`config.mk`:
```
export PLATFORM = asap7
export DESIGN_NAME = regfile_wb_arbiter
export DESIGN_NICKNAME = d
export VERILOG_FILES = /design/src/rtl/regfile_pkg.sv /design/src/rtl/wb_scoreboard.sv /design/src/rtl/regfile_wb_arbiter.sv
export SDC_FILE = /design/constraint.sdc
export NUM_CORES = 1
export LEC_CHECK = 0
export BUFFER_PORTS_ARGS = -buffer_cell BUFx2_ASAP7_75t_R
export CAP_MARGIN = 20
export CORE_MARGIN = 1
export CORE_UTILIZATION = 30
export CORNER = WC
export DETAILED_ROUTE_END_ITERATION = 7
export GPL_ROUTABILITY_DRIVEN = 0
export GPL_TIMING_DRIVEN = 0
export PLACE_DENSITY_LB_ADDON = 0.08
export SLEW_MARGIN = 20
export SYNTH_ARGS = -nofsm -noshare
export SYNTH_HDL_FRONTEND = slang
export SYNTH_SLANG_ARGS = --single-unit
```
`constraint.sdc`:
```
# times in ps, capacitances in fF
create_clock -name clk -period 1260 [get_ports clk]
set_input_delay 189 -clock clk [delete_from_list [all_inputs] [get_ports clk]]
set_output_delay 189 -clock clk [all_outputs]
set_load 5 [all_outputs]
```
`src/rtl/regfile_pkg.sv`:
```
// rtl/regfile_pkg.sv - shared constants and types for the register file write-back path
package regfile_pkg;

    localparam int DATA_W = 16;
    localparam int ADDR_W = 4;

    // R0 has a dedicated write port used for the mul/div high half
    localparam int R0_IDX = 0;

    typedef enum logic [1:0] {
        SRC_NONE,
        SRC_ALU,
        SRC_MEM,
        SRC_MD
    } src_t;

endpackage

```
`src/rtl/wb_scoreboard.sv`:
```
// rtl/wb_scoreboard.sv - pending-write scoreboard with RAW/WAW hazard detection
module wb_scoreboard #(
    parameter int ADDR_W = regfile_pkg::ADDR_W
) (
    input  logic                 clk,
    input  logic                 reset,
    input  logic                 rsv_valid,
    input  logic [ADDR_W-1:0]    rsv_reg,
    input  logic                 rsv_r0,
    input  logic [ADDR_W-1:0]    chk_reg1,
    input  logic [ADDR_W-1:0]    chk_reg2,
    input  logic [1:0]           wr_en,
    input  logic [ADDR_W-1:0]    wr_reg,
    output logic                 hazard,
    output logic [2**ADDR_W-1:0] busy
);
    import regfile_pkg::*;

    localparam int NREG = 2**ADDR_W;

    logic [NREG-1:0] set_mask;
    logic [NREG-1:0] clr_mask;

    // Hazard is computed from the registered busy mask only, so the stall never depends on this cycle's write-back
    assign hazard = busy[chk_reg1] | busy[chk_reg2]
                  | (rsv_valid & busy[rsv_reg])
                  | (rsv_valid & rsv_r0 & busy[R0_IDX]);

    // Build the set and clear masks; a reservation is only accepted when decode is not stalled
    always_comb begin
        set_mask = '0;
        clr_mask = '0;
        if (rsv_valid && !hazard) begin
            set_mask[rsv_reg] = 1'b1;
            if (rsv_r0) begin
                set_mask[R0_IDX] = 1'b1;
            end
        end
        if (wr_en[1]) begin
            clr_mask[wr_reg] = 1'b1;
        end
        if (wr_en[0]) begin
            clr_mask[R0_IDX] = 1'b1;
        end
    end

    // Busy register; applying the set after the clear makes a same-cycle set win
    always_ff @(posedge clk or negedge reset) begin
        if (!reset) begin
            busy <= '0;
        end else begin
            busy <= (busy & ~clr_mask) | set_mask;
        end
    end

endmodule

```
`src/rtl/regfile_wb_arbiter.sv`:
```
// rtl/regfile_wb_arbiter.sv - write-back arbiter for ALU/load/muldiv with scoreboard (optional aging: WB_AGING_EN)
module regfile_wb_arbiter #(
    parameter int DATA_W       = regfile_pkg::DATA_W,
    parameter int ADDR_W       = regfile_pkg::ADDR_W,
    parameter int STARVE_LIMIT = 4
) (
    input  logic                 clk,
    input  logic                 reset,
    input  logic                 alu_valid,
    output logic                 alu_ready,
    input  logic [ADDR_W-1:0]    alu_reg,
    input  logic [DATA_W-1:0]    alu_data,
    input  logic                 mem_valid,
    output logic                 mem_ready,
    input  logic [ADDR_W-1:0]    mem_reg,
    input  logic [DATA_W-1:0]    mem_data,
    input  logic                 md_valid,
    output logic                 md_ready,
    input  logic [ADDR_W-1:0]    md_reg,
    input  logic [DATA_W-1:0]    md_lo,
    input  logic [DATA_W-1:0]    md_hi,
    input  logic                 rsv_valid,
    input  logic [ADDR_W-1:0]    rsv_reg,
    input  logic                 rsv_r0,
    input  logic [ADDR_W-1:0]    chk_reg1,
    input  logic [ADDR_W-1:0]    chk_reg2,
    output logic                 hazard,
    output logic [2**ADDR_W-1:0] busy,
    output logic [1:0]           reg_write,
    output logic [ADDR_W-1:0]    write_reg,
    output logic [DATA_W-1:0]    write_data,
    output logic [DATA_W-1:0]    r0
);
    import regfile_pkg::*;

    if (STARVE_LIMIT < 1) begin : g_bad_limit
        $error("STARVE_LIMIT must be at least 1");
    end

    src_t grant;

`ifdef WB_AGING_EN
    localparam int CNT_W = $clog2(STARVE_LIMIT + 1);
    localparam logic [CNT_W-1:0] LIMIT = CNT_W'(STARVE_LIMIT);

    logic [CNT_W-1:0] alu_wait;
    logic [CNT_W-1:0] mem_wait;
    logic             alu_promoted;
    logic             mem_promoted;

    assign alu_promoted = alu_valid && (alu_wait == LIMIT);
    assign mem_promoted = mem_valid && (mem_wait == LIMIT);

    // Wait counters saturate at the limit and restart whenever the requester is served or idle
    always_ff @(posedge clk or negedge reset) begin
        if (!reset) begin
            alu_wait <= '0;
            mem_wait <= '0;
        end else begin
            if (!alu_valid || alu_ready) begin
                alu_wait <= '0;
            end else if (alu_wait != LIMIT) begin
                alu_wait <= alu_wait + 1'b1;
            end
            if (!mem_valid || mem_ready) begin
                mem_wait <= '0;
            end else if (mem_wait != LIMIT) begin
                mem_wait <= mem_wait + 1'b1;
            end
        end
    end
`endif

    // Single grant per cycle: md > mem > alu, with starved requesters jumping the queue when aging is built in
    always_comb begin
        grant = SRC_NONE;
        if (md_valid) begin
            grant = SRC_MD;
        end else if (mem_valid) begin
            grant = SRC_MEM;
        end else if (alu_valid) begin
            grant = SRC_ALU;
        end
`ifdef WB_AGING_EN
        if (alu_promoted) begin
            grant = SRC_ALU;
        end
        if (mem_promoted) begin
            grant = SRC_MEM;
        end
`endif
    end

    assign md_ready  = (grant == SRC_MD);
    assign mem_ready = (grant == SRC_MEM);
    assign alu_ready = (grant == SRC_ALU);

    // Register the granted payload; an md write to R0 goes only through the general port to avoid a double write
    always_ff @(posedge clk or negedge reset) begin
        if (!reset) begin
            reg_write  <= 2'b00;
            write_reg  <= '0;
            write_data <= '0;
            r0         <= '0;
        end else begin
            case (grant)
                SRC_MD: begin
                    reg_write  <= {1'b1, (md_reg != ADDR_W'(R0_IDX))};
                    write_reg  <= md_reg;
                    write_data <= md_lo;
                    r0         <= md_hi;
                end
                SRC_MEM: begin
                    reg_write  <= 2'b10;
                    write_reg  <= mem_reg;
                    write_data <= mem_data;
                end
                SRC_ALU: begin
                    reg_write  <= 2'b10;
                    write_reg  <= alu_reg;
                    write_data <= alu_data;
                end
                default: begin
                    reg_write  <= 2'b00;
                end
            endcase
        end
    end

    wb_scoreboard #(
        .ADDR_W (ADDR_W)
    ) u_scoreboard (
        .clk       (clk),
        .reset     (reset),
        .rsv_valid (rsv_valid),
        .rsv_reg   (rsv_reg),
        .rsv_r0    (rsv_r0),
        .chk_reg1  (chk_reg1),
        .chk_reg2  (chk_reg2),
        .wr_en     (reg_write),
        .wr_reg    (write_reg),
        .hazard    (hazard),
        .busy      (busy)
    );

endmodule

```
`asap7_excerpts/config.mk`:
```
# From asap7/config.mk (excerpt)
# A value set with ?= is a default, which the design's own settings replace.
export DONT_USE_CELLS          = *x1p*_ASAP7* *xp*_ASAP7*
export DONT_USE_CELLS          += SDF* ICG*
export IO_PLACER_H             ?= M4
export IO_PLACER_V             ?= M5
export PLACE_DENSITY ?= 0.60
export MIN_ROUTING_LAYER       ?= M2
export MIN_CLK_ROUTING_LAYER   ?= M4
export MAX_ROUTING_LAYER       ?= M7
```
`asap7_excerpts/tech.lef`:
```
# From asap7/lef/asap7_tech_1x_201209.lef (excerpt)
LAYER M1
  TYPE ROUTING ;
  DIRECTION VERTICAL ;
  PITCH 0.036 ;
  WIDTH 0.018 ;
END M1
LAYER M2
  TYPE ROUTING ;
  DIRECTION HORIZONTAL ;
  WIDTH 0.018 ;
  PITCH 0.045 0.036 ;
END M2
LAYER M3
  TYPE ROUTING ;
  DIRECTION VERTICAL ;
  PITCH 0.036 ;
  WIDTH 0.018 ;
END M3
LAYER M4
  TYPE ROUTING ;
  DIRECTION HORIZONTAL ;
  PITCH 0.048 ;
  WIDTH 0.024 ;
END M4
LAYER M5
  TYPE ROUTING ;
  DIRECTION VERTICAL ;
  PITCH 0.048 ;
  WIDTH 0.024 ;
END M5
LAYER M6
  TYPE ROUTING ;
  DIRECTION HORIZONTAL ;
  PITCH 0.064 ;
  WIDTH 0.032 ;
END M6
LAYER M7
  TYPE ROUTING ;
  DIRECTION VERTICAL ;
  PITCH 0.064 ;
  WIDTH 0.032 ;
  TYPE ROUTING ;
  DIRECTION VERTICAL ;
END M7
# From asap7/lef/asap7sc7p5t_28_R_1x_220121a.lef (excerpt)
SITE asap7sc7p5t
  CLASS CORE ;
  SIZE 0.054 BY 0.270 ;
END asap7sc7p5t
```
`asap7_excerpts/setRC.tcl`:
```
# From asap7/setRC.tcl (excerpt)
# Resistance in kohm and capacitance in fF, per um of wire. Final timing uses extracted values instead.
set_layer_rc -layer M2 -resistance 4.62311E-02 -capacitance 1.84542E-01
set_layer_rc -layer M3 -resistance 3.63251E-02 -capacitance 1.53955E-01
set_layer_rc -layer M4 -resistance 2.03083E-02 -capacitance 1.89434E-01
set_layer_rc -layer M5 -resistance 1.93005E-02 -capacitance 1.71593E-01
set_layer_rc -layer M6 -resistance 1.18619E-02 -capacitance 1.76146E-01
set_layer_rc -layer M7 -resistance 1.25311E-02 -capacitance 1.47030E-01
set_wire_rc -signal -resistance 3.23151E-02 -capacitance 1.73323E-01
set_wire_rc -clock -resistance 5.13971E-02 -capacitance 1.44549E-01
```
`asap7_excerpts/cells.lib`:
```
/* An excerpt, not the whole library; the values are those that the flow read. It holds, for a
   selection of cell families, the type with the most total area after synthesis. Some cells of the
   worst setup path after layout are included. Some of that path's arcs have their delay table, in
   full. Where several tables fit an arc's edges, the slowest sets its delay; tables that set no
   delay on this path are left out. All files have the units and conditions of the first. Everything
   else is left out. */
/* asap7/lib/NLDM/asap7sc7p5t_AO_RVT_SS_nldm_211120.lib.gz */
library (asap7sc7p5t_AO_RVT_SS_nldm_211120) {
  delay_model : table_lookup;
  capacitive_load_unit (1,ff);
  leakage_power_unit : "1pW";
  time_unit : "1ps";
  voltage_unit : "1V";
  nom_temperature : 100;
  nom_voltage : 0.63;
  operating_conditions (PVT_0P63V_100C) {
    process : 1;
    temperature : 100;
    voltage : 0.63;
  }
  lu_table_template (delay_template_7x7_x1) {
    variable_1 : input_net_transition;
    variable_2 : total_output_net_capacitance;
  }
  cell (AO22x1_ASAP7_75t_R) {
    area : 0.13122;
    pin (Y) {
      direction : output;
      function : "(A1 * A2) + (B1 * B2)";
      timing () {
        related_pin : "A2";
        timing_sense : positive_unate;
        timing_type : combinational;
        when : "(A1 * !B1 * B2)";
        cell_fall (delay_template_7x7_x1) {
          index_1 ("5, 10, 20, 40, 80, 160, 320");
          index_2 ("0.72, 1.44, 2.88, 5.76, 11.52, 23.04, 46.08");
          values ( \
            "37.2054, 42.2355, 50.6317, 65.5267, 93.8185, 149.674, 261.079", \
            "38.5281, 43.5684, 51.9828, 66.8857, 95.1847, 151.042, 262.445", \
            "40.9343, 45.9847, 54.4012, 69.3013, 97.6062, 153.467, 264.874", \
            "45.7261, 50.7434, 59.1676, 74.0754, 102.38, 158.236, 269.642", \
            "53.6669, 58.9571, 67.6417, 82.7062, 111.049, 166.929, 278.339", \
            "64.6551, 70.284, 79.3071, 94.7245, 123.413, 179.322, 290.778", \
            "79.4062, 85.574, 95.2637, 111.251, 140.186, 196.351, 307.909" \
          );
        }
      }
    }
    pin (A1) {
      direction : input;
      capacitance : 0.347415;
    }
    pin (A2) {
      direction : input;
      capacitance : 0.380679;
    }
    pin (B1) {
      direction : input;
      capacitance : 0.36981;
    }
    pin (B2) {
      direction : input;
      capacitance : 0.395381;
    }
  }
}
/* asap7/lib/NLDM/asap7sc7p5t_INVBUF_RVT_SS_nldm_220122.lib.gz */
library (asap7sc7p5t_INVBUF_RVT_SS_nldm_211120) {
  lu_table_template (delay_template_7x7_x1) {
    variable_1 : input_net_transition;
    variable_2 : total_output_net_capacitance;
  }
  cell (BUFx4f_ASAP7_75t_R) {
    area : 0.11664;
    pin (Y) {
      direction : output;
      function : "A";
      timing () {
        related_pin : "A";
        timing_sense : positive_unate;
        timing_type : combinational;
        cell_fall (delay_template_7x7_x1) {
          index_1 ("5, 10, 20, 40, 80, 160, 320");
          index_2 ("2.88, 5.76, 11.52, 23.04, 46.08, 92.16, 184.32");
          values ( \
            "26.1504, 30.6915, 38.5073, 52.9436, 81.122, 137.164, 249.021", \
            "27.8293, 32.3854, 40.1994, 54.6388, 82.803, 138.869, 250.723", \
            "31.4615, 36.0107, 43.8242, 58.2815, 86.4843, 142.525, 254.375", \
            "38.3985, 42.9951, 50.8029, 65.0973, 93.2747, 149.293, 261.172", \
            "48.8847, 53.7715, 61.8424, 76.4233, 104.356, 160.37, 272.261", \
            "62.7543, 67.9813, 76.5821, 91.3971, 119.476, 175.221, 286.27", \
            "80.4485, 86.4202, 95.6443, 110.902, 139.19, 195.069, 306.917" \
          );
        }
      }
    }
    pin (A) {
      direction : input;
      capacitance : 0.948612;
    }
  }
}
/* asap7/lib/NLDM/asap7sc7p5t_OA_RVT_SS_nldm_211120.lib.gz */
library (asap7sc7p5t_OA_RVT_SS_nldm_211120) {
  lu_table_template (delay_template_7x7_x1) {
    variable_1 : input_net_transition;
    variable_2 : total_output_net_capacitance;
  }
  cell (OA22x2_ASAP7_75t_R) {
    area : 0.1458;
    leakage_power () {
      value : 2555.86;
    }
    pin (Y) {
      direction : output;
      function : "(A1 * B1) + (A1 * B2) + (A2 * B1) + (A2 * B2)";
    }
    pin (A1) {
      direction : input;
      capacitance : 0.505509;
    }
    pin (A2) {
      direction : input;
      capacitance : 0.543659;
    }
    pin (B1) {
      direction : input;
      capacitance : 0.46075;
    }
    pin (B2) {
      direction : input;
      capacitance : 0.51334;
    }
  }
  cell (OAI21x1_ASAP7_75t_R) {
    area : 0.11664;
    pin (Y) {
      direction : output;
      function : "(!A1 * !A2) + (!B)";
      timing () {
        related_pin : "B";
        timing_sense : negative_unate;
        timing_type : combinational;
        when : "(!A1 * A2)";
        cell_rise (delay_template_7x7_x1) {
          index_1 ("5, 10, 20, 40, 80, 160, 320");
          index_2 ("0.72, 1.44, 2.88, 5.76, 11.52, 23.04, 46.08");
          values ( \
            "8.19309, 10.6471, 15.4318, 24.8415, 43.4322, 80.3532, 154.138", \
            "10.0021, 12.4443, 17.2734, 26.6699, 45.2691, 82.1106, 155.905", \
            "13.127, 16.0985, 20.9088, 30.3401, 48.9148, 85.7386, 159.617", \
            "17.3281, 21.4782, 27.9025, 37.7898, 56.5249, 93.3597, 166.807", \
            "22.5273, 28.4069, 37.5461, 51.2348, 71.7405, 108.416, 181.954", \
            "29.4795, 37.3772, 49.853, 68.9782, 97.3954, 139.059, 212.137", \
            "37.8437, 48.1842, 65.2948, 91.8773, 131.752, 189.849, 273.82" \
          );
        }
      }
    }
    pin (A1) {
      direction : input;
      capacitance : 1.02824;
    }
    pin (A2) {
      direction : input;
      capacitance : 0.874367;
    }
    pin (B) {
      direction : input;
      capacitance : 1.16756;
    }
  }
}
/* asap7/lib/NLDM/asap7sc7p5t_SEQ_RVT_SS_nldm_220123.lib */
library (asap7sc7p5t_SEQ_RVT_SS_nldm_220123) {
  cell (DFFASRHQNx1_ASAP7_75t_R) {
    area : 0.37908;
    leakage_power () {
      value : 4004.39;
    }
    pin (QN) {
      direction : output;
      function : "IQN";
    }
    pin (CLK) {
      direction : input;
      capacitance : 0.433982;
    }
    pin (D) {
      direction : input;
      capacitance : 0.527811;
    }
    pin (RESETN) {
      direction : input;
      capacitance : 0.704025;
    }
    pin (SETN) {
      direction : input;
      capacitance : 1.02641;
    }
    ff (IQN,IQNN) {
      clear : "!SETN";
      clocked_on : "CLK";
      next_state : "!D";
      preset : "!RESETN";
    }
  }
}
/* asap7/lib/NLDM/asap7sc7p5t_SIMPLE_RVT_SS_nldm_211120.lib.gz */
library (asap7sc7p5t_SIMPLE_RVT_SS_nldm_211120) {
  cell (AND2x2_ASAP7_75t_R) {
    area : 0.08748;
    leakage_power () {
      value : 2258.46;
    }
    pin (Y) {
      direction : output;
      function : "(A * B)";
    }
    pin (A) {
      direction : input;
      capacitance : 0.447496;
    }
    pin (B) {
      direction : input;
      capacitance : 0.490388;
    }
  }
}
```
# --- Word level (Yosys, flattened, before mapping) ---
# Index checks and enable logic that the tools add are counted.
totals:
  reg_bits: 54
  in_bits: 95
  output_inout_bits: 58
classes:
  magnitude_cmp: 6
  eq_ne: 3
  muxes: 20
  n_bitwise: 9
  reduce_logical: 7
ops:
  columns: ["cell", "n"]
  rows:
  - ["16-bit case mux with 3 select lines", 1]
  - ["16-bit 2-to-1 mux", 2]
  - ["4-bit by 5-bit less-than comparator with 1-bit output (second input constant)", 4]
  - ["16-bit bitwise AND", 1]
  - ["16-bit inverter", 1]
  - ["16-bit bitwise OR", 1]
  - ["1-bit binary-select mux with 4-bit select", 3]
  - ["4-bit case mux with 3 select lines", 1]
  - ["1-bit demux with 4-bit select", 2]
  - ["4-bit by 1-bit >= comparator with 1-bit output (second input constant)", 2]
  - ["1-bit 2-to-1 mux", 8]
  - ["2-bit == test (second input constant)", 2]
  - ["2-bit 2-to-1 mux", 2]
  - ["2-bit case mux with 2 select lines", 1]
  - ["4-bit nonzero test", 1]
  - ["1-bit bitwise AND", 3]
  - ["1-bit logical AND", 3]
  - ["1-bit bitwise OR", 3]
  - ["3-bit nonzero test", 1]
  - ["2-bit by 1-bit == test with 1-bit output (second input constant)", 1]
  - ["2-bit OR reduction", 1]
  - ["1-bit zero test", 1]

# --- Longest topological paths before layout ---
depth:
  depth_word: 9
  depth_mapped: 9

# --- Cells and area by module ---
# From an unflattened synthesis, not the netlist that was laid out.
unflattened:
  cells_unflattened: 450
  hier_area_um2: 56.541
modules_own_cells:
  columns: ["module", "n_inst", "cells_each", "area_per_inst_um2", "seq_area_each_um2"]
  rows:
  - ["regfile_wb_arbiter", 1, 234, 32.134, 14.405]
  - ["wb_scoreboard", 1, 216, 24.407, 6.065]

# --- Worst setup path before layout ---
# OpenSTA, ideal clock, no wires.
synth_path:
  kind: "input to output"
  from: "input port chk_reg1[0]"
  to: "output port hazard"
  arrival_ps: 486.6
  required_time_ps: 1071.0
  setup_slack_ps: 584.4
  path_stages: 8
  n_path_buf: 2
  path_cell_list: "BUFx4f > AND2x2 > AO21x1 > AO22x1 > OA33x2 > BUFx6f > AND4x1 > OAI21x1"
synth_via:
  elab_chain_len: 5
synth_rtl:
  columns: ["item", "line", "text"]
  rows:
  - ["from (decl)", "regfile_wb_arbiter.sv:25", "input logic [ADDR_W-1:0] chk_reg1,"]
  - ["1-bit binary-select mux with 4-bit select", "wb_scoreboard.sv:25", "assign hazard = busy[chk_reg1] | busy[chk_reg2]"]
  - ["1-bit 2-to-1 mux (not written as such)", "wb_scoreboard.sv:25", null]
  - ["1-bit bitwise OR", "wb_scoreboard.sv:25", null]
  - ["1-bit bitwise OR", "wb_scoreboard.sv:26", "| (rsv_valid & busy[rsv_reg])"]
  - ["1-bit bitwise OR", "wb_scoreboard.sv:27", "| (rsv_valid & rsv_r0 & busy[R0_IDX]);"]
  - ["to (decl)", "regfile_wb_arbiter.sv:27", "output logic hazard,"]
# No other way between the ends. The select of a mux whose other input is x is not followed.

# --- Final worst setup path ---
# Same ends and word-level chain as after synthesis.

# --- The excerpt's cells in the synthesized netlist ---
synth_cell_usage:
  columns: ["cell_type", "n", "area_um2"]
  rows:
  - ["DFFASRHQNx1", 54, 20.470]
  - ["OA22x2", 40, 5.832]
  - ["AND2x2", 34, 2.974]
  - ["BUFx4f", 2, 0.233]
  - ["AO22x1", 1, 0.131]
  - ["OAI21x1", 1, 0.117]
  - ["other types (26)", 270, 22.774]
  - ["total", 402, 52.532]

# --- Worst setup path after layout, arc by arc ---
# Extracted parasitics: loads include the wires, and delays are computed at the effective capacitance, not at the whole load.
layout_launch:
  kind: "input to output"
  port_arrival_ps: 189.0
layout_arcs:
  columns: ["cell_type", "arc", "edge_in_out", "input_wire_delay_ps", "input_slew_ps", "fanout", "output_load_fF", "cell_delay_ps"]
  rows:
  - ["BUFx2", "A to Y", "fall to fall", 0.0, 0.1, 4, 3.13, 31.3]
  - ["BUFx4f", "A to Y", "fall to fall", 0.3, 23.5, 10, 7.70, 39.6]
  - ["AND2x2", "A to Y", "fall to fall", 0.7, 27.4, 1, 0.57, 34.8]
  - ["AO21x1", "B to Y", "fall to fall", 0.0, 14.0, 1, 0.71, 33.4]
  - ["AO22x1", "A2 to Y", "fall to fall", 0.1, 16.2, 1, 0.71, 39.9]
  - ["OA33x2", "B2 to Y", "fall to fall", 0.1, 17.3, 8, 6.00, 78.2]
  - ["BUFx6f", "A to Y", "fall to fall", 1.0, 52.0, 10, 6.92, 42.9]
  - ["AND4x1", "B to Y", "fall to fall", 1.0, 21.1, 1, 1.35, 30.9]
  - ["OAI21x1", "B to Y", "fall to rise", 0.1, 19.3, 1, 0.85, 13.4]
  - ["BUFx2", "A to Y", "rise to rise", 0.1, 28.1, 1, 5.18, 45.4]
layout_path_end:
  arrival_ps: 582.7
  required_time_ps: 1071.0
  setup_slack_ps: 488.3

==> flow_summary.ini <==
[detailed_routing]
antenna_left = 0
num_vias = 4474
first_pass_iters = 4
avgRoutedWirePerCell_um = 2.05
wl_mm = 1.46
wl_m4_um = 192
drc = 0
viasPerCell = 6.28
first_iter_violations = 75
m3_length_um = 646
m2_length_um = 545

[synth]
synth_fa_ha_area_frac = 0
synth_area_um2 = 52.5
syn_avg_cell_area_um2 = 0.131
ys_seq_area_frac = 0.390
synth_comb_area_leader = compound AO/OA/AOI/OAI gates
synth_xor_area_frac = 0
synth_compound_area_frac = 0.309
ys_ff_latch = 54
ys_warn_count = 1
synth_cells = 402
synth.distinct_cells = 32
synth_simple_gate_area_frac = 0.182

[sta]
hold_viol_final = 0
skew_ps = 6.16
final.min_clock_period_ps = 772
max_freq_mhz = 1300
worst_pin_slew_ps = 111
finalSetupTns_ps = 0
setup_viol = 0
timing.slew.headroom = 0.653
finalCritPeriodShare = 0.612
grt_setup_unrepaired = no
timing.final.max_slew_violations = 0

[clocking]
hold_buffers = 0
postCtsSetupBuffers = 0
cts.reportedPaths.clkPinSlew_ps = 42
cts.sinks = 54
root_buffer = BUFx4
numCtsBuffers = 5
insertion_delay_ps = 85
cts_resized = 0
cts_tree = done
ctsHtreeMaxLevel = 2
clock_path_buffers = 2

[final_layout]
mostFrequentLayoutCells = 172 x BUFx2, 68 x INVx1, 54 x DFFASRHQNx1, 54 x TIEHIx1, 40 x OA22x2
num_antenna_cells = 0
regArea_um2 = 20.5
drive_above_1_share = 0.508
nets = 710
multi_input_area_um2 = 25.8
area_growth_pct = 33.3
fin_util = 0.410
top_regs = r0 (16), u_scoreboard.busy (16), write_data (16)
fillers = 948
final_common_cell = BUFx2

[power]
powerDensity_nw_per_um2 = 1620
p_leak_nw = 688
irDropWorstVdd_mv = 0.478
power_mw = 0.114

[critical_path]
cp_max_fo = 10
path_class = in2out
worstPathRequired_ps = 1071
startpoint_type = primary input
arrival_ps = 583
endpoint_kind = primary output

[floorplan]
rows = 48
ios = 153
die_w_um = 15.2
core_um2 = 171
dieHeight_um = 15.2
die_area_um2 = 232
initial_core_util = 0.308

[placement]
hpwl_mm = 1.20
port_buffers = 151

[global_routing]
grt_max_degree = 24
grt_overflow = 0
grt_pass1_wl_mm = 2.26
grt_pass1_vias = 4506
grtUsageTotal = 0.0775

[job]
cap_violations = 0

[status]
outcome = finished, final reports clean

[worst_hold_path]
hp-class = reg2reg
worst max-delay path: stages:
cell	delay [ps]
BUFx2	31
BUFx4f	40
AND2x2	35
AO21x1	33
AO22x1	40
OA33x2	78
BUFx6f	43
AND4x1	31
OAI21x1	13
BUFx2	45
metal layers:
layer | GRT usage | share of wire | vias to the layer above
M1 | - | - | 1746
M2 | 0.165 | 0.37 | 2377
M6 | 0 | 0 | 0
M5 | 0.0275 | 0.052 | 0
M7 | 0 | 0 | -
M4 | 0.0441 | 0.13 | 66
M3 | 0.145 | 0.44 | 285
through the flow:
stage / worst slack (ps) / cell area (µm²) / instances / hold slack [ps]
5_1_grt: 479 / 70.0 / 712 / 104
2_1_floorplan: 584 / 54.9 / 455 / 96.9
6_report: 488 / 70.0 / 712 / 100
3_5_place_dp: 494 / 69.1 / 704 / 102
4_1_cts: 493 / 70.0 / 712 / 101
3_3_place_gp: 494 / 68.7 / 702 / 101
report_power, final:
part           internal, mW  switching, mW
Combinational        0.0221         0.0269
Clock                0.0109         0.0119
Sequential           0.0371        0.00395
Total                0.0702         0.0428
layout make-up:
cell class | instances | area share
plain buffers | 33 | 0.0443
clock buffers | 8 | 0.0137
inverters | 70 | 0.0445
multi-input cells | 244 | 0.368
flip-flops and latches | 54 | 0.292
well taps | 96 | 0.0400
tie cells | 54 | 0.0337
repair buffers | 153 | 0.163
logic make-up (layout without fill, tap and decap cells):
group	count (synthesis)	after routing
AOI/OAI and AO/OA	139	139
buffers and inverters	103	264
other	1	54
and+or+nand+nor	105	105
DFF	54	54
Yosys cell counts (all sizes together):
master,n,area share
DFFASRHQN,54,0.39
OR4,1,0.0019
NOR2,12,0.020
AO221,3,0.0083
TIEHI,1,0.00083
AND2,34,0.057
BUF,33,0.059
AND5,3,0.0067
AO22,1,0.0025
OR5,2,0.0044
INV,70,0.059
OA33,1,0.0028
AOI21,7,0.016
OAI21,1,0.0022
NAND2,28,0.047
OR3,2,0.0033
AO32,9,0.020
OA211,14,0.031
AO21,34,0.057
NOR3,1,0.0031
OA21,27,0.052
AOI211,2,0.0067
OA22,40,0.11
AND3,14,0.023
AND4,8,0.016
path summary, 6_finish.rpt:
check | from | end | slack (ps) | cells after the start
worst min-delay path | r0[9] | r0[9] | 100 | 2
min in group asynchronous | reset | r0[5] | 106 | 1
worst max-delay path | chk_reg1[0] | hazard | 488 | 10
worst max register to register | u_scoreboard.busy[7] | u_scoreboard.busy[9] | 762 | 8
worst min register to register | r0[9] | r0[9] | 100 | 2
max in group asynchronous | reset | reg_write[0] | 1016 | 3
Power figures use the tool's default switching activity.
